Note: the PDK is modified. The flow below ran on IHP SG13G2 with a modified .lib file, in which the cells' delays, pin capacitances and power were randomly rescaled. The results are therefore not those of the original IHP SG13G2. The other PDK files (.lef, .gds, wire RC) are unchanged.

**config.mk**
```make
export PLATFORM = ihp-sg13g2
export DESIGN_NAME = pattern_scan_ctrl_flat
export DESIGN_NICKNAME = d
export VERILOG_FILES = /design/src/rtl/pattern_scan_pkg.sv /design/src/rtl/pattern_scan_ctrl_if.sv /design/src/rtl/pattern_matcher.sv /design/src/rtl/pattern_scan_ctrl.sv /design/src/flat_wrapper.sv
export SDC_FILE = /design/constraint.sdc
export NUM_CORES = 1
export LEC_CHECK = 0
export BUFFER_PORTS_ARGS = -buffer_cell sg13g2_buf_4
export CAP_MARGIN = 25
export CORE_MARGIN = 20
export CORE_UTILIZATION = 59
export CTS_CLUSTER_DIAMETER = 60
export DETAILED_ROUTE_END_ITERATION = 16
export LIB_FILES = /design/modified/sg13g2_stdcell_typ_1p20V_25C.lib
export MAX_ROUTING_LAYER = Metal4
export PLACE_DENSITY = 0.82
export SETUP_SLACK_MARGIN = 0.5
export SYNTH_ARGS = -nofsm -noshare
export SYNTH_HDL_FRONTEND = slang
export SYNTH_SLANG_ARGS = --single-unit
```
**constraint.sdc**
```tcl
create_clock -name clk -period 2.8 [get_ports clk]
set_clock_uncertainty 0.2 [all_clocks]
set_input_delay 0.28 -clock clk [delete_from_list [all_inputs] [get_ports clk]]
set_output_delay 0.28 -clock clk [all_outputs]
set_load 0.005 [all_outputs]
```
**src/rtl/pattern_scan_pkg.sv**
```systemverilog
// pattern_scan_pkg: shared state encoding and end-of-scan status codes.
//   state_t   : IDLE / SCAN / DONE controller states
//   status_t  : 2-bit end reason reported on status
package pattern_scan_pkg;
   typedef enum logic [1:0] {IDLE = 2'b00, SCAN = 2'b01, DONE = 2'b10} state_t;
   typedef logic [1:0] status_t;
   localparam status_t ST_BUDGET = 2'b00;
   localparam status_t ST_LIMIT  = 2'b01;
   localparam status_t ST_ABORT  = 2'b10;
endpackage

```
**src/rtl/pattern_scan_ctrl_if.sv**
```systemverilog
// pattern_scan_ctrl_if: host/stream bundle for pattern_scan_ctrl.
//   master drives: start, abort, pattern, budget, hit_limit, din, din_valid
//   slave drives : din_ready, busy, flag, hit_count, done, status
interface pattern_scan_ctrl_if
   import pattern_scan_pkg::*;
   #(parameter int PAT_W = 8, parameter int CNT_W = 8);
   logic             start;
   logic             abort;
   logic [PAT_W-1:0] pattern;
   logic [CNT_W-1:0] budget;
   logic [CNT_W-1:0] hit_limit;
   logic             din;
   logic             din_valid;
   logic             din_ready;
   logic             busy;
   logic             flag;
   logic [CNT_W-1:0] hit_count;
   logic             done;
   status_t          status;
   modport master (
      output start, abort, pattern, budget, hit_limit, din, din_valid,
      input  din_ready, busy, flag, hit_count, done, status
   );
   modport slave (
      input  start, abort, pattern, budget, hit_limit, din, din_valid,
      output din_ready, busy, flag, hit_count, done, status
   );
endinterface

```
**src/rtl/pattern_matcher.sv**
```systemverilog
// pattern_matcher: sliding PAT_W-bit window with fill tracking and comparator.
//   clk, rst (sync, active-low), clr : clear window and fill count
//   shift_en, din                     : shift din into the window LSB
//   pattern                           : target, MSB compared with oldest bit
//   match                             : combinational, post-shift window hit
module pattern_matcher #(parameter int PAT_W = 8) (
   input  logic             clk,
   input  logic             rst,
   input  logic             clr,
   input  logic             shift_en,
   input  logic             din,
   input  logic [PAT_W-1:0] pattern,
   output logic             match
);
   localparam int FW = $clog2(PAT_W + 1);
   localparam logic [FW-1:0] FULL = FW'(PAT_W);
   logic [PAT_W-1:0] win, win_nxt;
   logic [FW-1:0]    fill, fill_nxt;
   always_comb begin
      win_nxt  = {win[PAT_W-2:0], din};
      fill_nxt = (fill == FULL) ? fill : fill + 1'b1;
      // Matching looks at the window as it will be after this bit, so a hit
      // is reported on the same edge that accepts the completing bit.
      match    = shift_en && (fill_nxt == FULL) && (win_nxt == pattern);
   end
   always_ff @(posedge clk)
      if (!rst || clr) begin
         win  <= '0;
         fill <= '0;
      end else if (shift_en) begin
         win  <= win_nxt;
         fill <= fill_nxt;
      end
endmodule

```
**src/rtl/pattern_scan_ctrl.sv**
```systemverilog
// pattern_scan_ctrl: host-armed serial pattern scanner with budget/limit/abort exits.
//   clk, rst (sync, active-low)
//   bus (slave): start/abort/pattern/budget/hit_limit/din/din_valid in;
//                din_ready/busy/flag/hit_count/done/status out (all registered)
module pattern_scan_ctrl
   import pattern_scan_pkg::*;
   #(parameter int PAT_W = 8, parameter int CNT_W = 8) (
   input logic clk,
   input logic rst,
   pattern_scan_ctrl_if.slave bus
);
   state_t           state;
   logic [PAT_W-1:0] pat_q;
   logic [CNT_W-1:0] bud_q, lim_q, bit_cnt, hits_q, hits_nxt, bits_nxt;
   logic             flag_q, done_q, busy_q, ready_q;
   status_t          status_q, fin_st;
   logic             accept, match, fin;
   assign accept = (state == SCAN) && bus.din_valid;
   pattern_matcher #(.PAT_W(PAT_W)) u_match (
      .clk      (clk),
      .rst      (rst),
      .clr      ((state == IDLE) && bus.start),
      .shift_en (accept),
      .din      (bus.din),
      .pattern  (pat_q),
      .match    (match)
   );
   always_comb begin
      bits_nxt = bit_cnt + 1'b1;
      hits_nxt = (match && hits_q != '1) ? hits_q + 1'b1 : hits_q;
      // Abort wins even when a bit is accepted on the same edge; that bit
      // still counts toward hit_count.
      fin_st   = bus.abort ? ST_ABORT
               : (lim_q != '0 && hits_nxt == lim_q) ? ST_LIMIT : ST_BUDGET;
      fin      = bus.abort ||
                 (accept && ((lim_q != '0 && hits_nxt == lim_q) || bits_nxt == bud_q));
   end
   always_ff @(posedge clk)
      if (!rst) begin
         state    <= IDLE;
         pat_q    <= '0;
         bud_q    <= '0;
         lim_q    <= '0;
         bit_cnt  <= '0;
         hits_q   <= '0;
         status_q <= ST_BUDGET;
         flag_q   <= 1'b0;
         done_q   <= 1'b0;
         busy_q   <= 1'b0;
         ready_q  <= 1'b0;
      end else begin
         flag_q <= 1'b0;
         done_q <= 1'b0;
         case (state)
            IDLE: if (bus.start) begin
               pat_q    <= bus.pattern;
               bud_q    <= bus.budget;
               lim_q    <= bus.hit_limit;
               bit_cnt  <= '0;
               hits_q   <= '0;
               status_q <= ST_BUDGET;
               busy_q   <= 1'b1;
               ready_q  <= (bus.budget != '0);
               done_q   <= (bus.budget == '0);
               state    <= (bus.budget == '0) ? DONE : SCAN;
            end
            SCAN: begin
               if (accept) begin
                  bit_cnt <= bits_nxt;
                  hits_q  <= hits_nxt;
                  flag_q  <= match;
               end
               if (fin) begin
                  state    <= DONE;
                  status_q <= fin_st;
                  done_q   <= 1'b1;
                  ready_q  <= 1'b0;
               end
            end
            DONE: begin
               state  <= IDLE;
               busy_q <= 1'b0;
            end
            default: state <= IDLE;
         endcase
      end
   assign bus.din_ready = ready_q;
   assign bus.busy      = busy_q;
   assign bus.flag      = flag_q;
   assign bus.hit_count = hits_q;
   assign bus.done      = done_q;
   assign bus.status    = status_q;
endmodule

```
**src/flat_wrapper.sv**
```systemverilog
// flat-port wrapper written by rule: the top's interface ports become plain ports
module pattern_scan_ctrl_flat import pattern_scan_pkg::*;
#(parameter int PAT_W = 8, parameter int CNT_W = 8)
  (clk, rst, bus_start, bus_abort, bus_pattern, bus_budget, bus_hit_limit, bus_din, bus_din_valid, bus_din_ready, bus_busy, bus_flag, bus_hit_count, bus_done, bus_status);
  pattern_scan_ctrl_if #(.PAT_W(PAT_W), .CNT_W(CNT_W)) bus_i ();
  input logic clk;
  input logic rst;
  input wire logic [$bits(bus_i.start)-1:0] bus_start;
  input wire logic [$bits(bus_i.abort)-1:0] bus_abort;
  input wire logic [$bits(bus_i.pattern)-1:0] bus_pattern;
  input wire logic [$bits(bus_i.budget)-1:0] bus_budget;
  input wire logic [$bits(bus_i.hit_limit)-1:0] bus_hit_limit;
  input wire logic [$bits(bus_i.din)-1:0] bus_din;
  input wire logic [$bits(bus_i.din_valid)-1:0] bus_din_valid;
  output wire logic [$bits(bus_i.din_ready)-1:0] bus_din_ready;
  output wire logic [$bits(bus_i.busy)-1:0] bus_busy;
  output wire logic [$bits(bus_i.flag)-1:0] bus_flag;
  output wire logic [$bits(bus_i.hit_count)-1:0] bus_hit_count;
  output wire logic [$bits(bus_i.done)-1:0] bus_done;
  output wire logic [$bits(bus_i.status)-1:0] bus_status;
  assign bus_i.start = bus_start;
  assign bus_i.abort = bus_abort;
  assign bus_i.pattern = bus_pattern;
  assign bus_i.budget = bus_budget;
  assign bus_i.hit_limit = bus_hit_limit;
  assign bus_i.din = bus_din;
  assign bus_i.din_valid = bus_din_valid;
  assign bus_din_ready = bus_i.din_ready;
  assign bus_busy = bus_i.busy;
  assign bus_flag = bus_i.flag;
  assign bus_hit_count = bus_i.hit_count;
  assign bus_done = bus_i.done;
  assign bus_status = bus_i.status;
  pattern_scan_ctrl #(.PAT_W(PAT_W), .CNT_W(CNT_W)) u_core (.clk(clk), .rst(rst), .bus(bus_i));
endmodule
```
**ihp-sg13g2_excerpts/config.mk**
```make
# Excerpt of ihp-sg13g2/config.mk
# The design's config.mk overrides what is set with ?=.
export DONT_USE_CELLS += \
sg13g2_lgcp_1 \
sg13g2_sighold \
sg13g2_slgcp_1 \
sg13g2_dfrbp_2
export IO_PLACER_V ?= Metal2
export IO_PLACER_H ?= Metal3
export MIN_ROUTING_LAYER    ?= Metal2
export MAX_ROUTING_LAYER    ?= Metal5
```
**ihp-sg13g2_excerpts/tech.lef**
```lef
# Excerpt of ihp-sg13g2/lef/sg13g2_tech.lef
LAYER Metal2
  TYPE ROUTING ;
  DIRECTION VERTICAL ;
  PITCH 0.48 ;
  WIDTH 0.20 ;
END Metal2
LAYER Metal3
  TYPE ROUTING ;
  DIRECTION HORIZONTAL ;
  PITCH 0.42 ;
  WIDTH 0.20 ;
END Metal3
LAYER Metal4
  TYPE ROUTING ;
  DIRECTION VERTICAL ;
  PITCH 0.48 ;
  WIDTH 0.20 ;
END Metal4
LAYER Metal5
  TYPE ROUTING ;
  DIRECTION HORIZONTAL ;
  PITCH 0.42 ;
  WIDTH 0.20 ;
END Metal5
# Excerpt of ihp-sg13g2/lef/sg13g2_stdcell.lef
SITE CoreSite
  CLASS CORE ;
  SIZE 0.48 BY 3.78 ;
END CoreSite
```
**ihp-sg13g2_excerpts/setRC.tcl**
```tcl
# Excerpt of ihp-sg13g2/setRC.tcl
# kohm/um and pF/um, for estimates until the routed wires are extracted.
set_layer_rc -layer Metal2 -resistance 2.53519E-03 -capacitance 1.69121E-04
set_layer_rc -layer Metal3 -resistance 1.54329E-03 -capacitance 1.82832E-04
set_layer_rc -layer Metal4 -resistance 6.31424E-04 -capacitance 1.66454E-04
set_layer_rc -layer Metal5 -resistance 6.84051E-04 -capacitance 8.57431E-05
set_wire_rc -signal -resistance 2.07259E-03 -capacitance 1.73072E-04
set_wire_rc -clock -resistance 2.48603E-03 -capacitance 1.44812E-04
```
**ihp-sg13g2_excerpts/modified/cells.lib**
```liberty
/* Modified .lib (not the original IHP SG13G2 values) */
/* An excerpt, not the whole library; the values are the modified ones that the flow read. It holds,
   for a selection of cell families, the type with the most total area after synthesis of the first
   run. Some cells of the worst setup path after synthesis of the first run are included. Some of
   that path's arcs have their delay table, with only the index points near the path's slews and
   loads. Of an arc's conditions, only those that set its delay on the path are kept. Further tables
   are examples, with their first few index points only. Other cells, attributes and tables are
   omitted. */
/* /design/modified/sg13g2_stdcell_typ_1p20V_25C.lib (modified) */
library (sg13g2_stdcell_typ_1p20V_25C) {
  delay_model : table_lookup;
  capacitive_load_unit (1,pf);
  leakage_power_unit : "1pW";
  time_unit : "1ns";
  voltage_unit : "1V";
  nom_voltage : 1.2;
  power_lut_template (POWER_7x7ds1) {
    variable_1 : input_transition_time;
    variable_2 : total_output_net_capacitance;
  }
  lu_table_template (TIMING_DELAY_7x7ds1) {
    variable_1 : input_net_transition;
    variable_2 : total_output_net_capacitance;
  }
  power_lut_template (passive_POWER_7x1ds1) {
    variable_1 : input_transition_time;
  }
  cell (sg13g2_a21oi_1) {
    area : 9.072;
    cell_leakage_power : 70.9757;
    pin (Y) {
      direction : "output";
      function : "!((A1*A2)+B1)";
      max_capacitance : 0.3;
      internal_power () {
        related_pin : "B1";
        rise_power (POWER_7x7ds1) {
          index_1 ("0.0186, 0.0966, 0.174");
          index_2 ("0.001, 0.0234, 0.039");
          values ( \
            "0.00319693, 0.00383479, 0.00377594", \
            "0.00311219, 0.00348001, 0.00354848", \
            "0.00333172, 0.00337089, 0.00345571" \
          );
        }
      }
    }
    pin (A1) {
      direction : "input";
      capacitance : 0.00274267;
    }
    pin (A2) {
      direction : "input";
      capacitance : 0.00277504;
    }
    pin (B1) {
      direction : "input";
      capacitance : 0.00261924;
    }
  }
  cell (sg13g2_a221oi_1) {
    area : 14.5152;
    pin (Y) {
      direction : "output";
      function : "!((A1*A2)+(B1*B2)+C1)";
      max_capacitance : 0.3;
      timing () {
        related_pin : "B2";
        timing_sense : negative_unate;
        timing_type : combinational;
        when : "(A1 * !A2 * B1 * !C1)";
        cell_fall (TIMING_DELAY_7x7ds1) {
          index_1 ("0.0186, 0.0966");
          index_2 ("0.001, 0.0234");
          values ( \
            "0.078821, 0.2284", \
            "0.126411, 0.28775" \
          );
        }
      }
    }
    pin (A1) {
      direction : "input";
      capacitance : 0.00269956;
    }
    pin (A2) {
      direction : "input";
      capacitance : 0.00273225;
    }
    pin (B1) {
      direction : "input";
      capacitance : 0.00266132;
    }
    pin (B2) {
      direction : "input";
      capacitance : 0.00274874;
    }
    pin (C1) {
      direction : "input";
      capacitance : 0.00259887;
    }
  }
  cell (sg13g2_and3_1) {
    area : 12.7008;
    cell_leakage_power : 65.9979;
    pin (X) {
      direction : "output";
      function : "(A*B*C)";
      max_capacitance : 0.3;
    }
    pin (A) {
      direction : "input";
      capacitance : 0.00223143;
    }
    pin (B) {
      direction : "input";
      capacitance : 0.00221268;
    }
    pin (C) {
      direction : "input";
      capacitance : 0.00221978;
    }
  }
  cell (sg13g2_and3_2) {
    area : 12.7008;
    pin (X) {
      direction : "output";
      function : "(A*B*C)";
      max_capacitance : 0.6;
      timing () {
        related_pin : "A";
        timing_sense : positive_unate;
        timing_type : combinational;
        cell_rise (TIMING_DELAY_7x7ds1) {
          index_1 ("0.0966, 0.174");
          index_2 ("0.001, 0.0468");
          values ( \
            "0.215628, 0.346822", \
            "0.255999, 0.38949" \
          );
        }
      }
    }
    pin (A) {
      direction : "input";
      capacitance : 0.00224792;
    }
    pin (B) {
      direction : "input";
      capacitance : 0.00222108;
    }
    pin (C) {
      direction : "input";
      capacitance : 0.0022245;
    }
  }
  cell (sg13g2_buf_1) {
    area : 7.2576;
    cell_leakage_power : 87.1504;
    pin (X) {
      direction : "output";
      function : "A";
      max_capacitance : 0.3;
    }
    pin (A) {
      direction : "input";
      capacitance : 0.00242183;
    }
  }
  cell (sg13g2_buf_4) {
    area : 14.5152;
    pin (X) {
      direction : "output";
      function : "A";
      max_capacitance : 1.2;
      timing () {
        related_pin : "A";
        timing_sense : positive_unate;
        timing_type : combinational;
        cell_rise (TIMING_DELAY_7x7ds1) {
          index_1 ("0.0186, 0.0966");
          index_2 ("0.001, 0.0936");
          values ( \
            "0.0786576, 0.162584", \
            "0.124944, 0.210183" \
          );
        }
      }
    }
    pin (A) {
      direction : "input";
      capacitance : 0.0039613;
    }
  }
  cell (sg13g2_dfrbpq_1) {
    area : 48.9888;
    cell_leakage_power : 326.73;
    pin (Q) {
      direction : "output";
      function : "IQ";
      max_capacitance : 0.3;
      timing () {
        related_pin : "CLK";
        timing_sense : non_unate;
        timing_type : rising_edge;
        cell_rise (TIMING_DELAY_7x7ds1) {
          index_1 ("0.0186, 0.0966, 0.174");
          index_2 ("0.001, 0.0234");
          values ( \
            "0.209458, 0.296885", \
            "0.259803, 0.348001", \
            "0.2942, 0.382235" \
          );
        }
      }
    }
    pin (CLK) {
      direction : "input";
      capacitance : 0.00276968;
      internal_power () {
        rise_power (passive_POWER_7x1ds1) {
          index_1 ("0.0186, 0.0966");
          values ( \
            "0.0138085, 0.0133256" \
          );
        }
      }
    }
    pin (D) {
      direction : "input";
      capacitance : 0.00141962;
    }
    pin (RESET_B) {
      direction : "input";
      capacitance : 0.00508666;
    }
    ff (IQ,IQN) {
      clear : "RESET_B'";
      clocked_on : "CLK";
      next_state : "D";
    }
  }
  cell (sg13g2_inv_1) {
    area : 5.4432;
    cell_leakage_power : 32.1316;
    pin (Y) {
      direction : "output";
      function : "!(A)";
      max_capacitance : 0.3;
      timing () {
        related_pin : "A";
        timing_sense : negative_unate;
        timing_type : combinational;
        cell_rise (TIMING_DELAY_7x7ds1) {
          index_1 ("0.0186, 0.0966");
          index_2 ("0.001, 0.0234, 0.039");
          values ( \
            "0.0275567, 0.113762, 0.171704", \
            "0.0533768, 0.170688, 0.230938" \
          );
        }
      }
    }
    pin (A) {
      direction : "input";
      capacitance : 0.0028101;
    }
  }
  cell (sg13g2_mux2_1) {
    area : 18.144;
    cell_leakage_power : 162.584;
    pin (X) {
      direction : "output";
      function : "(!S*A0)+(S*A1)";
      max_capacitance : 0.3;
      timing () {
        related_pin : "A0";
        timing_sense : positive_unate;
        timing_type : combinational;
        cell_rise (TIMING_DELAY_7x7ds1) {
          index_1 ("0.0186, 0.0966, 0.174");
          index_2 ("0.001, 0.0234");
          values ( \
            "0.103424, 0.195873", \
            "0.149915, 0.242799", \
            "0.181552, 0.275605" \
          );
        }
      }
    }
    pin (A0) {
      direction : "input";
      capacitance : 0.00236347;
    }
    pin (A1) {
      direction : "input";
      capacitance : 0.00245192;
    }
    pin (S) {
      direction : "input";
      capacitance : 0.00429276;
    }
  }
  cell (sg13g2_nand2_1) {
    area : 7.2576;
    cell_leakage_power : 70.6837;
    pin (Y) {
      direction : "output";
      function : "!(A*B)";
      max_capacitance : 0.3;
      timing () {
        related_pin : "A";
        timing_sense : negative_unate;
        timing_type : combinational;
        cell_rise (TIMING_DELAY_7x7ds1) {
          index_1 ("0.0186, 0.0966, 0.174");
          index_2 ("0.001, 0.0234");
          values ( \
            "0.0218093, 0.0833859", \
            "0.0419574, 0.124332", \
            "0.0520121, 0.156776" \
          );
        }
      }
      internal_power () {
        related_pin : "B";
        rise_power (POWER_7x7ds1) {
          index_1 ("0.0186, 0.0966");
          index_2 ("0.001, 0.0234");
          values ( \
            "0.00168797, 0.00181564", \
            "0.00155596, 0.00169785" \
          );
        }
      }
    }
    pin (A) {
      direction : "input";
      capacitance : 0.00225103;
    }
    pin (B) {
      direction : "input";
      capacitance : 0.00232293;
    }
  }
  cell (sg13g2_nor2_1) {
    area : 7.2576;
    cell_leakage_power : 43.9495;
    pin (Y) {
      direction : "output";
      function : "!(A+B)";
      max_capacitance : 0.3;
      timing () {
        related_pin : "A";
        timing_sense : negative_unate;
        timing_type : combinational;
        cell_rise (TIMING_DELAY_7x7ds1) {
          index_1 ("0.0186, 0.0966, 0.174");
          index_2 ("0.001, 0.0234, 0.039");
          values ( \
            "0.0444648, 0.183292, 0.278458", \
            "0.0695472, 0.216282, 0.311768", \
            "0.0831761, 0.245068, 0.341772" \
          );
        }
      }
    }
    pin (A) {
      direction : "input";
      capacitance : 0.00228051;
    }
    pin (B) {
      direction : "input";
      capacitance : 0.00218929;
    }
  }
  cell (sg13g2_o21ai_1) {
    area : 9.072;
    cell_leakage_power : 67.1192;
    pin (Y) {
      direction : "output";
      function : "!((A1+A2)*B1)";
      max_capacitance : 0.3;
      timing () {
        related_pin : "A1";
        timing_sense : negative_unate;
        timing_type : combinational;
        cell_rise (TIMING_DELAY_7x7ds1) {
          index_1 ("0.0186, 0.0966, 0.174");
          index_2 ("0.001, 0.0234, 0.039");
          values ( \
            "0.0675099, 0.225863, 0.334294", \
            "0.0963018, 0.258592, 0.367309", \
            "0.115023, 0.286603, 0.395717" \
          );
        }
      }
    }
    pin (A1) {
      direction : "input";
      capacitance : 0.00262981;
    }
    pin (A2) {
      direction : "input";
      capacitance : 0.00260567;
    }
    pin (B1) {
      direction : "input";
      capacitance : 0.00250351;
    }
  }
  cell (sg13g2_or2_1) {
    area : 9.072;
    cell_leakage_power : 60.8944;
    pin (X) {
      direction : "output";
      function : "(A+B)";
      max_capacitance : 0.3;
      timing () {
        related_pin : "A";
        timing_sense : positive_unate;
        timing_type : combinational;
        cell_rise (TIMING_DELAY_7x7ds1) {
          index_1 ("0.0186, 0.0966");
          index_2 ("0.001, 0.0234");
          values ( \
            "0.0501664, 0.108883", \
            "0.0832421, 0.142425" \
          );
        }
      }
    }
    pin (A) {
      direction : "input";
      capacitance : 0.00264156;
    }
    pin (B) {
      direction : "input";
      capacitance : 0.00245792;
    }
  }
  cell (sg13g2_tiehi) {
    area : 7.2576;
    cell_leakage_power : 48.1949;
    pin (L_HI) {
      direction : "output";
      function : "1";
    }
  }
  cell (sg13g2_xnor2_1) {
    area : 14.5152;
    cell_leakage_power : 165.552;
    pin (Y) {
      direction : "output";
      function : "!(A^B)";
      max_capacitance : 0.3;
      timing () {
        related_pin : "A";
        timing_sense : non_unate;
        timing_type : combinational;
        cell_rise (TIMING_DELAY_7x7ds1) {
          index_1 ("0.0186, 0.0966, 0.174");
          index_2 ("0.001, 0.0234");
          values ( \
            "0.0620116, 0.212513", \
            "0.0934091, 0.249185", \
            "0.112914, 0.280858" \
          );
        }
      }
    }
    pin (A) {
      direction : "input";
      capacitance : 0.00466609;
    }
    pin (B) {
      direction : "input";
      capacitance : 0.0042233;
    }
  }
}
```
The following results are with the modified .lib, not the original.
* Word level (Yosys, flattened, before mapping)
Index checks and enable logic that the tools add are counted.
** Storage, ports and cells
- ROM bits :: 0
- Register bits :: 59
- Output and inout port bits :: 14
- Bits in latches :: 0
- Memories kept :: 0
- Logic and storage cells :: 74
- Memory bits (writable) :: 0
** Cells by class
- $mul :: 0
- Shift-type cells :: 0
- Equal/unequal tests :: 11
- Divide/modulo/power cells :: 0
- Reductions and logical operators :: 23
- Bitwise gates (word level) :: 0
- Magnitude comparators :: 0
- Mux-type cells :: 24
- Add/subtract/negate cells :: 3
** Operators by type and width (count)
- $mux W8 :: 4
- $pmux W8 S2 :: 2
- $eq A8 B8 Y1 :: 3
- $add A8 B1 Y8 const B :: 2
- $reduce_bool A8 Y1 :: 2
- $mux W2 :: 6
- $reduce_and A3 Y1 :: 3
- $eq A4 B4 Y1 const B :: 2
- $logic_not A8 Y1 :: 1
- $ne A8 B8 Y1 const B :: 1
- $pmux W2 S2 :: 2
- $logic_and A1 B1 Y1 :: 7
- $mux W1 :: 6
- $pmux W1 S2 :: 3
- $reduce_and A2 Y1 :: 3
- $add A4 B1 Y4 const B :: 1
- $mux W4 :: 1
- $ne A2 B1 Y1 const B :: 2
- $reduce_bool A2 Y1 :: 2
- $logic_or A1 B1 Y1 :: 3
- $eq A2 B1 Y1 const B :: 1
- $eq A2 B2 Y1 const B :: 1
- $logic_not A2 Y1 :: 1
- $ne A2 B2 Y1 const B :: 1
- $logic_not A1 Y1 :: 1

* Longest topological paths before layout
Gate-level depths: netlist of the first run.
- Depth in word-level cells :: 14
- Mapped depth :: 10

* Cells and area by module
From an unflattened synthesis of the first run, not the netlist that was laid out.
** Unflattened totals
- Cells, all modules :: 403
- Area total of the unflattened synthesis :: 6099.9 um^2
** Modules (own cells, without submodules)
- pattern_scan_ctrl :: cells an instance 336, seq. area each 2351.5 um^2, area an instance 4998.6 um^2, times used 1
- pattern_matcher :: cells an instance 67, seq. area each 538.9 um^2, area an instance 1101.3 um^2, times used 1

* Worst setup path after synthesis of the first run
OpenSTA, ideal clock, no wires.
- Kind :: register to register
- Start point :: reg u_core.hits_q[0], in the netlist u_core.bus.hit_count[0]
- End point :: reg u_core.done_q, in the netlist u_core.bus.done
- Period minus slack after synthesis :: 2329 ps
- Data arrival time :: 1962 ps
- Required time :: 2432 ps
- Stages on the path, launching flop included :: 10
- Path slack :: 471 ps
- Cell sequence :: dfrbpq_1 > and3_2 > buf_8 > and3_1 > buf_4 > and3_1 > a221oi_1 > a221oi_1 > a21o_1 > and4_1
** Between the ends
- Cells in the longest elaborated chain, start to end :: 10
** Ends and longest elaborated chain
- start: declaration :: line pattern_scan_ctrl.sv:14 : logic [CNT_W-1:0] bud_q, lim_q, bit_cnt, hits_q, hits_nxt, bits_nxt;
- start signal: assignment :: line pattern_scan_ctrl.sv:70 : hits_q <= hits_nxt;
- parallel branches: the longest is 2 deep, another holds $add A8 B1 Y8
- $mux W8 (*) :: line pattern_scan_ctrl.sv:30 : hits_nxt = (match && hits_q != '1) ? hits_q + 1'b1 : hits_q;
- $eq A8 B8 Y1 (*) :: line pattern_scan_ctrl.sv:36 : (accept && ((lim_q != '0 && hits_nxt == lim_q) || bits_nxt == bud_q));
- $logic_and A1 B1 Y1 (*) :: line pattern_scan_ctrl.sv:36
- $logic_or A1 B1 Y1 (*) :: line pattern_scan_ctrl.sv:36
- $logic_and A1 B1 Y1 (*) :: line pattern_scan_ctrl.sv:36
- $logic_or A1 B1 Y1 (*) :: line pattern_scan_ctrl.sv:35 : fin = bus.abort ||
- $mux W1 (*) :: line pattern_scan_ctrl.sv:73 : if (fin) begin
- $pmux W1 S2 (*) :: line pattern_scan_ctrl.sv:54 : case (state)
- end signal: assignment :: line pattern_scan_ctrl.sv:64 : done_q <= (bus.budget == '0);
- end: declaration :: line pattern_scan_ctrl.sv:15 : logic flag_q, done_q, busy_q, ready_q;
Mark *: on every way between the ends.
A chain may end at the register's enable or synchronous reset.

* Worst setup path in the final report of the first run
- Start point :: reg u_core.hits_q[0], in the netlist u_core.bus.hit_count[0]
- End point :: reg u_core.state[0]
** Between the ends
- Cells in the longest elaborated chain, start to end :: 10
** Ends and longest elaborated chain
- parallel branches: the longest is 2 deep, another holds $add A8 B1 Y8
- $mux W8 (*) :: line pattern_scan_ctrl.sv:30
- $eq A8 B8 Y1 (*) :: line pattern_scan_ctrl.sv:36
- $logic_and A1 B1 Y1 (*) :: line pattern_scan_ctrl.sv:36
- $logic_or A1 B1 Y1 (*) :: line pattern_scan_ctrl.sv:36
- $logic_and A1 B1 Y1 (*) :: line pattern_scan_ctrl.sv:36
- $logic_or A1 B1 Y1 (*) :: line pattern_scan_ctrl.sv:35
- $ne A2 B1 Y1 (no source line) (*)
- $reduce_and A2 Y1 (no source line) (*)
- end signal: assignment :: line pattern_scan_ctrl.sv:65 : state <= (bus.budget == '0) ? DONE : SCAN;
- end: declaration :: line pattern_scan_ctrl.sv:12 : state_t state;
Marked as above.

* Cells and area after synthesis of the first run, for the excerpt's cell types
** Instances and area
- dfrbpq_1 :: count 59, total area 2890.3 um^2
- nand2_1 :: count 82, total area 595.1 um^2
- a21oi_1 :: count 55, total area 499.0 um^2
- xnor2_1 :: count 15, total area 217.7 um^2
- nor2_1 :: count 29, total area 210.5 um^2
- o21ai_1 :: count 22, total area 199.6 um^2
- and3_1 :: count 12, total area 152.4 um^2
- buf_1 :: count 21, total area 152.4 um^2
- mux2_1 :: count 6, total area 108.9 um^2
- inv_1 :: count 10, total area 54.4 um^2
- or2_1 :: count 5, total area 45.4 um^2
- a221oi_1 :: count 3, total area 43.5 um^2
- buf_4 :: count 3, total area 43.5 um^2
- and3_2 :: count 1, total area 12.7 um^2
- tiehi :: count 1, total area 7.3 um^2
- other types (19) :: count 112, total area 1226.3 um^2
- all cells :: count 436, total area 6459.1 um^2

* Cell delays on the worst setup path before layout of the first run
OpenSTA, ideal clock, no wires.
** Launch
- Kind :: register to register
- Clock arrival at the launching flip-flop :: 0.0000 ns
** Arcs
- dfrbpq_1 :: timing arc CLK->Q, edges rise->rise, slew at the input 0.0000 ns, fanout 8, load capacitance 0.0214 pF, cell delay 0.2769 ns
- and3_2 :: timing arc A->X, edges rise->rise, slew at the input 0.1279 ns, fanout 1, load capacitance 0.0093 pF, cell delay 0.2560 ns
- buf_8 :: timing arc A->X, edges rise->rise, slew at the input 0.0709 ns, fanout 10, load capacitance 0.0240 pF, cell delay 0.1002 ns
- and3_1 :: timing arc C->X, edges rise->rise, slew at the input 0.0308 ns, fanout 1, load capacitance 0.0041 pF, cell delay 0.1736 ns
- buf_4 :: timing arc A->X, edges rise->rise, slew at the input 0.0542 ns, fanout 5, load capacitance 0.0124 pF, cell delay 0.1102 ns
- and3_1 :: timing arc B->X, edges rise->rise, slew at the input 0.0349 ns, fanout 2, load capacitance 0.0056 pF, cell delay 0.1780 ns
- a221oi_1 :: timing arc B2->Y, edges rise->fall, slew at the input 0.0673 ns, fanout 1, load capacitance 0.0025 pF, cell delay 0.1192 ns
- a221oi_1 :: timing arc C1->Y, edges fall->rise, slew at the input 0.1277 ns, fanout 4, load capacitance 0.0099 pF, cell delay 0.2641 ns
- a21o_1 :: timing arc A2->X, edges rise->rise, slew at the input 0.3060 ns, fanout 2, load capacitance 0.0042 pF, cell delay 0.2901 ns
- and4_1 :: timing arc A->X, edges rise->rise, slew at the input 0.0605 ns, fanout 1, load capacitance 0.0014 pF, cell delay 0.1933 ns
** At the end point
- Data arrival time :: 1.9616 ns
- Required time :: 2.4325 ns
- Path slack :: 0.4708 ns

The following results are with the modified .lib, not the original.
==> results summary, run 1 <==
The run finished, with violations left. The final reports fail on fanout limit. The die covers roughly 0.021 mm2. Of the cells placed in the final design, the portion with a size suffix greater than 1 is 0.138. The area share of the leading cell type in the synthesized netlist came out at 0.447.

The count of antenna diodes in the layout is 0. The slew at the pin closest to its max-slew limit came out at 478 ps. The cell type with the highest occurrence count on the critical path is and3_2.

The reported max-cap violation count is 0. The net count of the finished layout is 640. The required time of the critical path came out at 2770 ps.

The max-fanout violation count came out at 1. Across all layers, the routed design uses 3,662 vias. The library cell used most frequently in the layout, excluding fill and tap cells, is nand2_1. The detail-routed via count per cell came out at 5.88. The total wire length after detailed routing came out at 14,300 um. Detailed placement ended at an HPWL of 10,400 um. The area added between synthesis and finish came out at 33.8%. The H-tree depth is 4. The delay of the slowest critical-path stage is a little under 300 ps. The largest family of logic cells by synthesized area is simple AND/OR/NAND/NOR gates.

The number of hold violations in the final report came out at 0. The number of buffers on the longest clock path is 2. The standby leakage power came out at 121 nW. The maximum achievable frequency came out at 429 MHz. The row count is 26. The total number of tap cells came out at 0. The total buffers and inverters traversed by the critical path came out at 1. The slowest stage of the critical path is the dfrbpq_2 cell. In this run the worst hold path is classified as input port to flop.

The number of nets with antenna violations after routing came out at 0. The routed length per placed instance is 23.0 um. The wire length of the first global-routing pass came out at 22,200 um. The share of the Yosys chip area taken by registers is 0.447. In the synthesized netlist, the number of instances is around 440.

The worst-case vdd ir drop came out at 6750 uV. At the later pin of the worst-skew pair, clock insertion delay measures 380 ps. Of the total synthesized cell area, the portion taken by AND, OR, NAND and NOR gates is 0.294.

The final critical path time including I/O delays and setup came out at 2330 ps. The combined area of all synthesized cells came out at 0.00646 mm2. The biggest area contributor in the post-synthesis netlist is dfrbpq_1. TritonCTS built the clock tree. After the first detailed-routing iteration, the DRC count stood at 309. The Metal3 wire length came out at 5720 um. After detailed routing, the number of remaining DRC violations is 0. The number of clock sinks came out at 59. The signal on the critical path passes through and3_2 > and3_2 > and3_1 > a221oi_1 > a221oi_1 > buf_2 > and3_2 > a21oi_1. The worst setup path is launched from a flop. Grouping stages by cell kind, the critical path spends the most delay in simple AND/OR/NAND/NOR gates. Of the total synthesized cell area, the portion taken by XOR and XNOR cells is 0.0562. The power density of the placed cells is roughly 290 mW/mm2. The number of port buffers came out at between 40 and 50. Wire segments on Metal4 add up to 1060 um in the final route.

Clock-pin slew was measured on the worst setup and hold paths at approximately 40 ps. The initial antenna violation count was 0. The share of the clock period used by the worst path came out at 0.832. Routability-driven placement finished with a final weighted congestion of 0.628. The critical path capture point type is a flop.

Entering global routing, the biggest net connects 17 pins. The top cell types in the final layout, fill and taps aside, are nand2_1 (82), tiehi (59), buf_1 (57). The unique cell type count in the Yosys netlist is 34.

The clock buffer count from CTS is 17. The global-route usage over all layers is 0.128. The path type of the worst setup path is flop to flop. The max-slew violation total from the final report came out at 0. The mux contribution to synthesized area is 0.0169.

The placeable core region came out at 0.0102 mm2. The flip-flop and latch count after synthesis came out at 59. Setup repair after global routing could not meet its margin everywhere.

The final-layout setup total negative slack is 0 ps. The final global-route overflow total came out at 0. The final count of negative-setup-slack endpoints came out at 0.

Once layout is complete, the utilization of the core stands at 0.844. The number of detailed-routing iterations run before antenna repair is 4. After synthesis, the cell types taking the most area are dfrbpq_1 (45%), nand2_1 (9.2%), a21oi_1 (7.7%). Excluding fillers, the count of instances in the completed layout stands at 623. The highest layer touched by signal routing is Metal4. Along the worst path, the maximum fanout reaches 6.

The floorplan die height is 145 um. For this block, wires on Metal2 add up to 7560 um. The via count of the first global-routing pass came out at 3,540. The worst path arrival time is 2300 ps. The fraction of the mapped netlist area in compound gates is 0.139. The synthesized area divided by synthesized cell count is between 10 and 15 um2.

For this run, the number of Yosys warnings is 1. Clock tree synthesis selected as its root buffer the cell buf_4. In this run the count of I/O pins placed on the die edge is 44. The initial core utilization is 0.631.

In this run the horizontal extent of the chip is about 140 um. The count of placed standard cells including taps is 537. The worst slew margin relative to its limit is 0.809.
[tightest hold or removal path, cell delays in order]
cell     delay (ps)
buf_4            70
and3_1          100
nand4_1          50
nand4_1         100
[cell usage after synthesis]
cell	count
nor4_2	2
and3_1	12
xor2_1	10
nand2b_1	8
nor4_1	3
and2_1	13
mux2_1	6
a21oi_1	55
a21o_1	8
nand3_1	15
nor2_1	29
nor2b_1	7
nor2_2	1
nand4_1	12
tiehi	1
and3_2	1
dfrbpq_1	59
buf_4	3
buf_2	2
buf_8	1
buf_1	21
nand3b_1	4
and4_1	2
a221oi_1	3
or4_1	1
or3_1	3
or2_1	5
nor3_1	14
nand2_1	82
or4_2	1
a22oi_1	5
xnor2_1	15
inv_1	10
o21ai_1	22
[logic make-up (layout without fill, tap and decap cells)]
group,count (synthesis),in the layout
AOI/OAI and AO/OA,93,93
xor gates and xnor gates,25,25
buffers and inverters,37,166
DFF,59,59
muxes,6,6
other,1,59
and+or+nand+nor,215,215
[metal layers]
layer	global-route usage	vias up
Metal1	-	1844
Metal2	0.245	1641
Metal3	0.135	177
Metal4	0.00131	0
Metal5	-	-
[report_power, final]
| part | internal (mW) | total [mW] | switching (mW) |
|---|---|---|---|
| clock | 0.466 | 0.736 | 0.270 |
| sequential | 1.48 | 1.50 | 0.0178 |
| combinational | 0.122 | 0.240 | 0.117 |
[flip-flops by register name, indices dropped and copies added (netlist names)]
name,cells
u_core.u_match.win,7
u_core.pat_q,8
u_core.bus.flag,1
u_core.bus.status,2
u_core.lim_q,8
u_core.bus.hit_count,8
u_core.bud_q,8
u_core.bus.done,1
u_core.bus.busy,1
u_core.state,2
u_core.u_match.fill,4
u_core.bit_cnt,8
u_core.bus.din_ready,1
[area by class of cell]
type                            count  area [um2]
Inverter                           10        54.4
Multi-Input combinational cell    339        3280
Fill cell                         383        1590
Sequential cell                    59        2910
Clock inverter                      5        27.2
Clock buffer                       27         464
Tie cell                           59         428
Timing Repair Buffer              124        1480
[what timing repair did]
| item | CTS | global route |
|---|---|---|
| hold buffers | 28 | 0 |
| endpoints found under the setup margin | 6 | 6 |
| setup buffers | 6 | 20 |
| pin swaps | 4 | 21 |
| endpoints found under the hold margin | 29 | 0 |
| gates resized for setup | 1 | 15 |
[path summary, 6_finish.rpt]
check	end	startpoint	cells after the start	slack, ps
min	u_core.bus.status[0]	bus_din_valid	4	90
min reg2reg	u_core.bud_q[2]	u_core.bud_q[2]	2	230
max reg2reg	u_core.state[0]	u_core.bus.hit_count[0]	8	470
max	u_core.state[0]	u_core.bus.hit_count[0]	8	470
[per-stage QoR]
stage | power (mW) | area [um2] | hold slack (ps) | setup slack (ps)
after detailed placement | 1.71 | 7470 | 215 | 272
after global placement | 1.70 | 7470 | 201 | 388
after global routing | 2.54 | 8640 | 104 | 398
after floorplan | 1.63 | 6890 | 183 | 512
final | 2.47 | 8640 | 86.6 | 471
after CTS | 2.46 | 8460 | 69.8 | 504
Power figures use the tool's default switching activity.
==> run 2: changes to the inputs <==
CORE_UTILIZATION = 53   (was 59)
PLACE_DENSITY = 0.78   (was 0.82)
clock period = 2.1 ns   (was 2.8 ns; I/O delays follow)
The following results are with the modified .lib, not the original.
==> run 2 against run 1 <==
- sequential power increased by 33%
- flip-flop and latch count unchanged
- clock-buffer cell count unchanged
- worst hold slack got worse by 9.4 ps
- first-iteration DRC count fell by 1.6%
- largest power group unchanged
- the run ends with fanout limit, setup timing unresolved
- non-clock buffer count grew 36
==> results summary, run 2 (synthesis results as in run 1) <==
The placeable core region is 0.0116 mm2 (+14%). Leaving out fill and tap cells, the most frequent cell in the layout is nand2_1. The initial core utilization is 0.555 (-0.0758). TritonCTS built the clock tree. The sum of net half-perimeters after detailed placement came to 10,500 um (+1.7%). The Metal4 capacity usage during global routing is 0.00269 (+0.00138).

The number of nets with antenna violations after routing is 0 (unchanged). The total buffers and inverters traversed by the critical path is 1 (unchanged). The final cell utilization of the core is 0.787 (-0.0576). The final global-route overflow total is 0 (unchanged). The clock insertion delay at the later pin of the skew report came out at 390 ps (about the same). The worst slew margin relative to its limit came to 0.886 (+0.0763).

The row count is 28 (+7.7%). After global routing, the most crowded layer is Metal2. The worst setup path is launched from a flop. The number of placed I/O pins came out at 44 (unchanged). The routability congestion estimate is 0.618 (-1.6%). On the critical path the largest part of the delay comes from simple AND/OR/NAND/NOR gates.

The final count of negative-setup-slack endpoints came out at 6 (+6). The power density of the placed cells came out at 365 mW/mm2 (+27%). The number of clock sinks came to 59 (unchanged). Leaving out fill and tap cells, the most frequent cells in the layout are nand2_1 (81), buf_1 (67), tiehi (59). For hold timing, the worst endpoint is u_core.bus.din_ready. The worst path arrival time came out at 2330 ps (+30 ps).

The count of antenna diodes in the layout came out at 0 (unchanged). The standby leakage power came out at 166 nW (+37%). The register clock-pin slew on the reported worst setup and hold paths came out at 40 ps (about the same). The Metal3 usage came out at 0.129 (-0.00599). The initial detailed-routing violation count came out at 304 (-1.6%).

The hold-critical path depth is 7 (+3). The delay of the slowest critical-path stage is 350 ps (+60 ps). The total power draw is 3.34 mW (+35%).

The floorplan die height was 150 um (+4.0%). The routed length per placed instance is 22.7 um (-1.2%). The via count of the first global-routing pass is 3,562 (+0.62%). The max-fanout violation count is 1 (unchanged). Among all stages on the critical path, the largest delay is contributed by a221oi_1. The register-to-register path setup slack is -210 ps (-680 ps). The reg-to-reg critical path startpoint is u_core.u_match.fill[1].

By startpoint and endpoint, the worst setup path is classified as flop to flop. The clock buffer count from CTS came out at 17 (unchanged). The number of hold violations in the final report is 0 (unchanged).

The number of port buffers was 43 (unchanged). Walking the worst path, the cells encountered are buf_2 > xnor2_1 > nand4_1 > nor4_2 > nand4_1 > a221oi_1 > a21o_1 > and4_1. The worst min-delay path category is input port to flop. The final critical path time including I/O delays and setup came out at 2310 ps (-21.9 ps). The final-layout worst hold slack came to 77.3 ps (-9.36 ps). By instance count, the cell type seen most on the critical path is nand4_1. The number of buffers on the longest clock path came out at 2 (unchanged). The post-layout worst setup margin was -207 ps (-678 ps). The total number of tap cells came out at 0 (unchanged).

The number of cells on the worst reg-to-reg path is 8 (unchanged). The cell sitting at the root of the clock tree is a buf_4. The max-slew violation total from the final report is 0 (unchanged).

The global-route usage over all layers is 0.124 (-0.00358). The share of the clock period used by the worst path came out at 1.10 (+0.267). The slew at the pin closest to its max-slew limit is 286 ps (-191 ps). The count of filler cells inserted in the layout was 516 (+35%). The layout cell share with drive strength beyond 1 is 0.202 (+0.0638). Setup repair after global routing could not meet its margin everywhere. The post-layout net count was 676 (+5.6%). The required time of the critical path was 2120 ps (-650 ps). The worst register-to-register path ends at u_core.bus.done. The number of standard cells in the layout, taps in and fillers out came to 659 (+5.8%).

The maximum achievable frequency is 433 MHz (+0.95%). The area added between synthesis and finish is 41.7%. The initial antenna violation count was 0 (unchanged). The H-tree depth came out at 4 (unchanged).

The routed via count is 3,837 (+4.8%). The count of placed standard cells including taps came out at 575 (+7.1%). The worst-case vdd ir drop is 8960 uV (+33%). The Metal2 demand-to-capacity share in global routing came out at 0.240 (-0.00527). In this run the most critical hold path is launched from bus_start. The detail-routed via count per cell is 5.82 (-0.95%). The worst setup path is captured at a flop. The die span in x came to 150 um (+4.0%).

The run finished, with violations left. The wire length of the first global-routing pass came out at 22,500 um (+1.3%). The largest net degree at the start of global routing is 17 (unchanged). The largest fanout of any net on the critical path is 4 (-2). The final routed DRC violation total came out at 0 (unchanged). The die outline area came out at 0.0226 mm2 (+8.1%).

The reported max-cap violation count was 0 (unchanged). The number of detailed-routing iterations run before antenna repair came out at 5 (+1). The checks that failed: fanout limit, setup timing.

The total wire length after detailed routing came to 15,000 um (+4.5%).
## run 2: cell types whose count changed in the layout (fill, tap and decap cells not counted), moves of 4 or more
cell	before	now
buf_4	43	47
nor3_1	14	10
nor3_2	0	4
buf_2	6	23
buf_1	57	67
buf_8	17	21
a21oi_2	1	9
a21oi_1	54	46
nor2_2	1	8
nor2_1	29	22
## run 2: metrics by stage
step	area, um2	setup slack, ps	setup TNS (ps)
after floorplan	6890	-175	-596
after global placement	7760	-38.5	-98.4
after detailed placement	7760	-139	-589
after CTS	8810	-100	-418
after global routing	9150	-304	-1610
final	9150	-207	-1090
## run 2: cell type report
class | count | area, um2 | area share
timing repair buffer | 160 | 1880 | 0.205
inverter | 10 | 56.2 | 0.00614
clock buffer | 27 | 464 | 0.0507
sequential | 59 | 2910 | 0.318
tie | 59 | 428 | 0.0468
multi-input combinational | 339 | 3390 | 0.370
clock inverter | 5 | 27.2 | 0.00297
## run 2: worst max-delay path by stage
stage	slack, ps	depth (start not counted)	endpoint	from
global placement	-40	9	u_core.bus.done	u_core.bit_cnt[2]
CTS	-100	8	u_core.bus.done	u_core.u_match.fill[1]
finish	-210	8	u_core.bus.done	u_core.u_match.fill[1]
global route	-300	8	u_core.state[1]	u_core.u_match.fill[1]
floorplan	-180	9	u_core.bus.done	u_core.bus.hit_count[0]
detailed placement	-140	9	u_core.state[0]	u_core.u_match.fill[1]
## run 2: routing by layer
metal,share of wire,routed length (um)
Metal4,0.070,1060
Metal2,0.52,7830
Metal3,0.41,6090
Metal5,0,0
## run 2: timing repair
| action | in CTS | in global routing |
|---|---|---|
| hold buffers | 29 | 0 |
| pin swaps | 12 | 22 |
| gates resized for setup | 23 | 45 |
| cloned | 0 | 0 |
| endpoints found under the setup margin | 49 | 52 |
| endpoints found under the hold margin | 35 | 0 |
| setup buffers | 3 | 20 |
## run 2: worst reg2reg max path, delay by kind of cell (launching register included)
family                 cells  stage delay (ps)
buffers and inverters      1              110
XOR/XNOR                   1              110
flip-flops                 1              270
AND/OR/NAND/NOR            4              790
AO/OA/AOI/OAI              2              660
## run 2: power by group
part           switching [mW]  total (mW)  internal, mW
logic                   0.165       0.354         0.189
clock network           0.365       0.988         0.622
registers              0.0232        2.00          1.97
==> run 3: changes to the inputs <==
CORE_UTILIZATION = 59   (was 53)
PLACE_DENSITY = 0.82   (was 0.78)
SKIP_LAST_GASP = 1   (was default)
clock period = 2.29 ns   (was 2.1 ns; I/O delays follow)
The following results are with the modified .lib, not the original.
==> run 3 against run 2 <==
- the run still ends with fanout limit, setup timing unresolved
- total power fell by 9.0%
- via count rose by 0.23%
- clock-buffer cell count fell by 1
- design area fell by 3.1%
- combinational power fell by 15%
- first-iteration DRC count rose by 6.3%
- critical endpoint unchanged
- largest cell class unchanged
==> results summary, run 3 (synthesis results as in run 1) <==
The number of placed I/O pins came out at 44 (unchanged). The layout cell share with drive strength beyond 1 came out at 0.165 (-0.0370). In this run the critical register-to-register path is captured at u_core.bus.done. The sum of net half-perimeters after detailed placement came out at 10,400 um (-1.6%). The via count of the first global-routing pass is 3,683 (+3.4%). The critical path goes through buf_1 > xnor2_1 > mux2_1 > o21ai_1 > nand4_1 > a221oi_1 > buf_2 > a21o_1 > and4_1. The initial detailed-routing violation count came out at 323 (+6.3%). The worst path arrival time came out at 2350 ps (+20 ps). The required time of the critical path came out at 2300 ps (+180 ps). The count of filler cells inserted in the layout came out at 361 (-30%).

The initial antenna violation count came out at 0 (unchanged). The initial core utilization came to 0.631 (+0.0758). The routed length per placed instance came out at 23.3 um (+2.5%).

The number of nets with antenna violations after routing was 0 (unchanged). The number of clock sinks came out at 59 (unchanged). The number of buffers on the longest clock path was 2 (unchanged). The Metal3 wire length is 5990 um (-1.7%).

The number of port buffers is 43 (unchanged). The routability congestion estimate came to 0.642 (+3.9%). The share of the clock period used by the worst path came out at 1.02 (-0.0774). The power density of the placed cells is 342 mW/mm2 (-6.1%). The register clock-pin slew on the reported worst setup and hold paths came out at 40 ps (about the same). The library cells used most frequently in the layout, excluding fill and tap cells, are nand2_1 (82), buf_1 (67), tiehi (59). The path class of the tightest hold or removal check is input port to flop. The area of all placed cells without fillers came out at 0.00887 mm2 (-3.1%). The clock insertion delay at the later pin of the skew report is 380 ps (about the same). The total number of tap cells is 0 (unchanged). The placeable core region is 0.0102 mm2 (-12%). The wire length of the first global-routing pass is 23,200 um (+3.4%).

The largest net degree at the start of global routing is 17 (unchanged). The row count is 26 (-7.1%). The max-slew violation total from the final report came out at 0 (unchanged). The flow ran to the end, but the final reports show violations. The final-layout worst hold slack is 23.1 ps (-54.2 ps). The max-fanout violation count is 1 (unchanged). The path type of the worst setup path is flop to flop. The worst setup path startpoint is u_core.bus.hit_count[2]. The post-layout worst setup margin is -49.0 ps (+158 ps).

The minimum setup slack after placement is -81.3 ps (+57.5 ps). The post-layout net count is 661 (-2.2%). The register-to-register path setup slack is -50 ps (+160 ps). The area taken by flip-flops and latches came to 0.00290 mm2 (about the same). The final global-route overflow total came out at 0 (unchanged). The routed via count is 3,846 (+0.23%). Setup repair after global routing could not meet its margin everywhere. The global-route usage over all layers is 0.133 (+0.00904). The library cell used most frequently in the layout, excluding fill and tap cells, is nand2_1. The maximum achievable frequency was 428 MHz (-1.4%). The reg-to-reg critical path startpoint is u_core.bus.hit_count[2]. The H-tree depth is 4 (unchanged).

The hold-critical path depth is 4 (-3). The total routed wire length on the Metal2 layer is 7780 um (-0.66%). The floorplan die height came out at 145 um (-3.8%).

The largest fanout of any net on the critical path was 5 (+1). STA classifies the critical path endpoint as a flop. The die outline area is 0.0209 mm2 (-7.5%). The delay of the slowest critical-path stage is 310 ps (-40 ps). The count of antenna diodes in the layout came out at 0 (unchanged). The final count of negative-setup-slack endpoints came out at 3 (-3). The worst setup path is launched from a flop.

The slew at the pin closest to its max-slew limit was 313 ps (+26.1 ps). From synthesis to final layout, the design area changed by 37.3%. The cell with the largest stage delay on the worst path is a221oi_1. The final cell utilization of the core is 0.867 (+0.0797). The number of cells on the worst reg-to-reg path is 9 (+1).

The die span in x was 145 um (-3.8%). The total wire length after detailed routing was 15,000 um (about the same). The cell sitting at the root of the clock tree is a buf_4.

The final routed DRC violation total came to 0 (unchanged). The instance area after placement came out at 0.00762 mm2 (-1.9%). Following the worst setup path forward leads to its endpoint at u_core.bus.done. The worst-case vdd ir drop came to 3450 uV (-61%). The final reports fail on fanout limit, setup timing. The final critical path time including I/O delays and setup is 2340 ps (+31.6 ps).

The standby leakage power came to 115 nW (-31%). The worst slew margin relative to its limit is 0.875 (-0.0104). The number of detailed-routing iterations run before antenna repair came out at 5 (unchanged). The multi-input logic area is 0.00334 mm2 (-1.5%).

The clock buffer count from CTS is 17 (unchanged). The total length of routed Metal4 wires came out at 1210 um (+15%). The reported max-cap violation count is 0 (unchanged).

The CTS tree is done. The number of hold violations in the final report came out at 0 (unchanged). The detail-routed via count per cell came to 5.98 (+2.7%).
-- run 3: cell types whose count changed in the layout (fill, tap and decap cells not counted), moves of 4 or more --
cell	before	now
a21oi_1	46	50
a21oi_2	9	5
buf_2	23	14
buf_8	21	16
nor2_1	22	26
nor2_2	8	4
-- run 3: through the flow --
stage | power [mW] | setup TNS, ps | instances
after detailed placement | 2.09 | -220 | 557
final | 3.04 | -102 | 643
after CTS | 3.02 | 0 | 620
after global placement | 2.09 | 0 | 557
after global routing | 3.12 | -555 | 643
after floorplan | 2.00 | 0 | 494
-- run 3: cell type report --
class,count,area share
Tie cell,59,0.0483
Timing Repair Buffer,145,0.187
Multi-Input combinational cell,339,0.377
Clock buffer,26,0.0515
Clock inverter,5,0.00307
Sequential cell,59,0.327
Inverter,10,0.00614
-- run 3: critical path: cells and delay by family (launching register included) --
| family | cells | cell delay [ps] |
|---|---|---|
| AOI/OAI and AO/OA | 3 | 620 |
| and+or+nand+nor | 2 | 370 |
| DFF | 1 | 280 |
| buffers and inverters | 2 | 270 |
| muxes | 1 | 270 |
| xor gates and xnor gates | 1 | 170 |
-- run 3: how the worst min path moves through the flow --
stage / startpoint / to
detailed placement: u_core.pat_q[5] / u_core.pat_q[5]
global placement: u_core.pat_q[7] / u_core.pat_q[7]
floorplan: bus_budget[0] / u_core.bud_q[0]
finish: bus_din_valid / u_core.bus.status[0]
CTS: bus_din_valid / u_core.bus.status[0]
global route: bus_din_valid / u_core.bus.status[0]
-- run 3: per-layer routing --
metal / GRT usage / share of wire
Metal2: 0.255 / 0.52
Metal3: 0.139 / 0.40
Metal4: 0.00458 / 0.081
Metal5: - / 0
-- run 3: repair_timing --
item	CTS	global route
pin swaps	7	22
endpoints found under the hold margin	35	0
resized for setup	7	32
hold buffers	28	0
setup buffers	4	23
setup endpoints to repair	17	25
-- run 3: power by group --
part | switching (mW) | internal, mW | total [mW]
sequential | 0.0240 | 1.81 | 1.83
combinational | 0.147 | 0.155 | 0.302
clock | 0.336 | 0.565 | 0.901
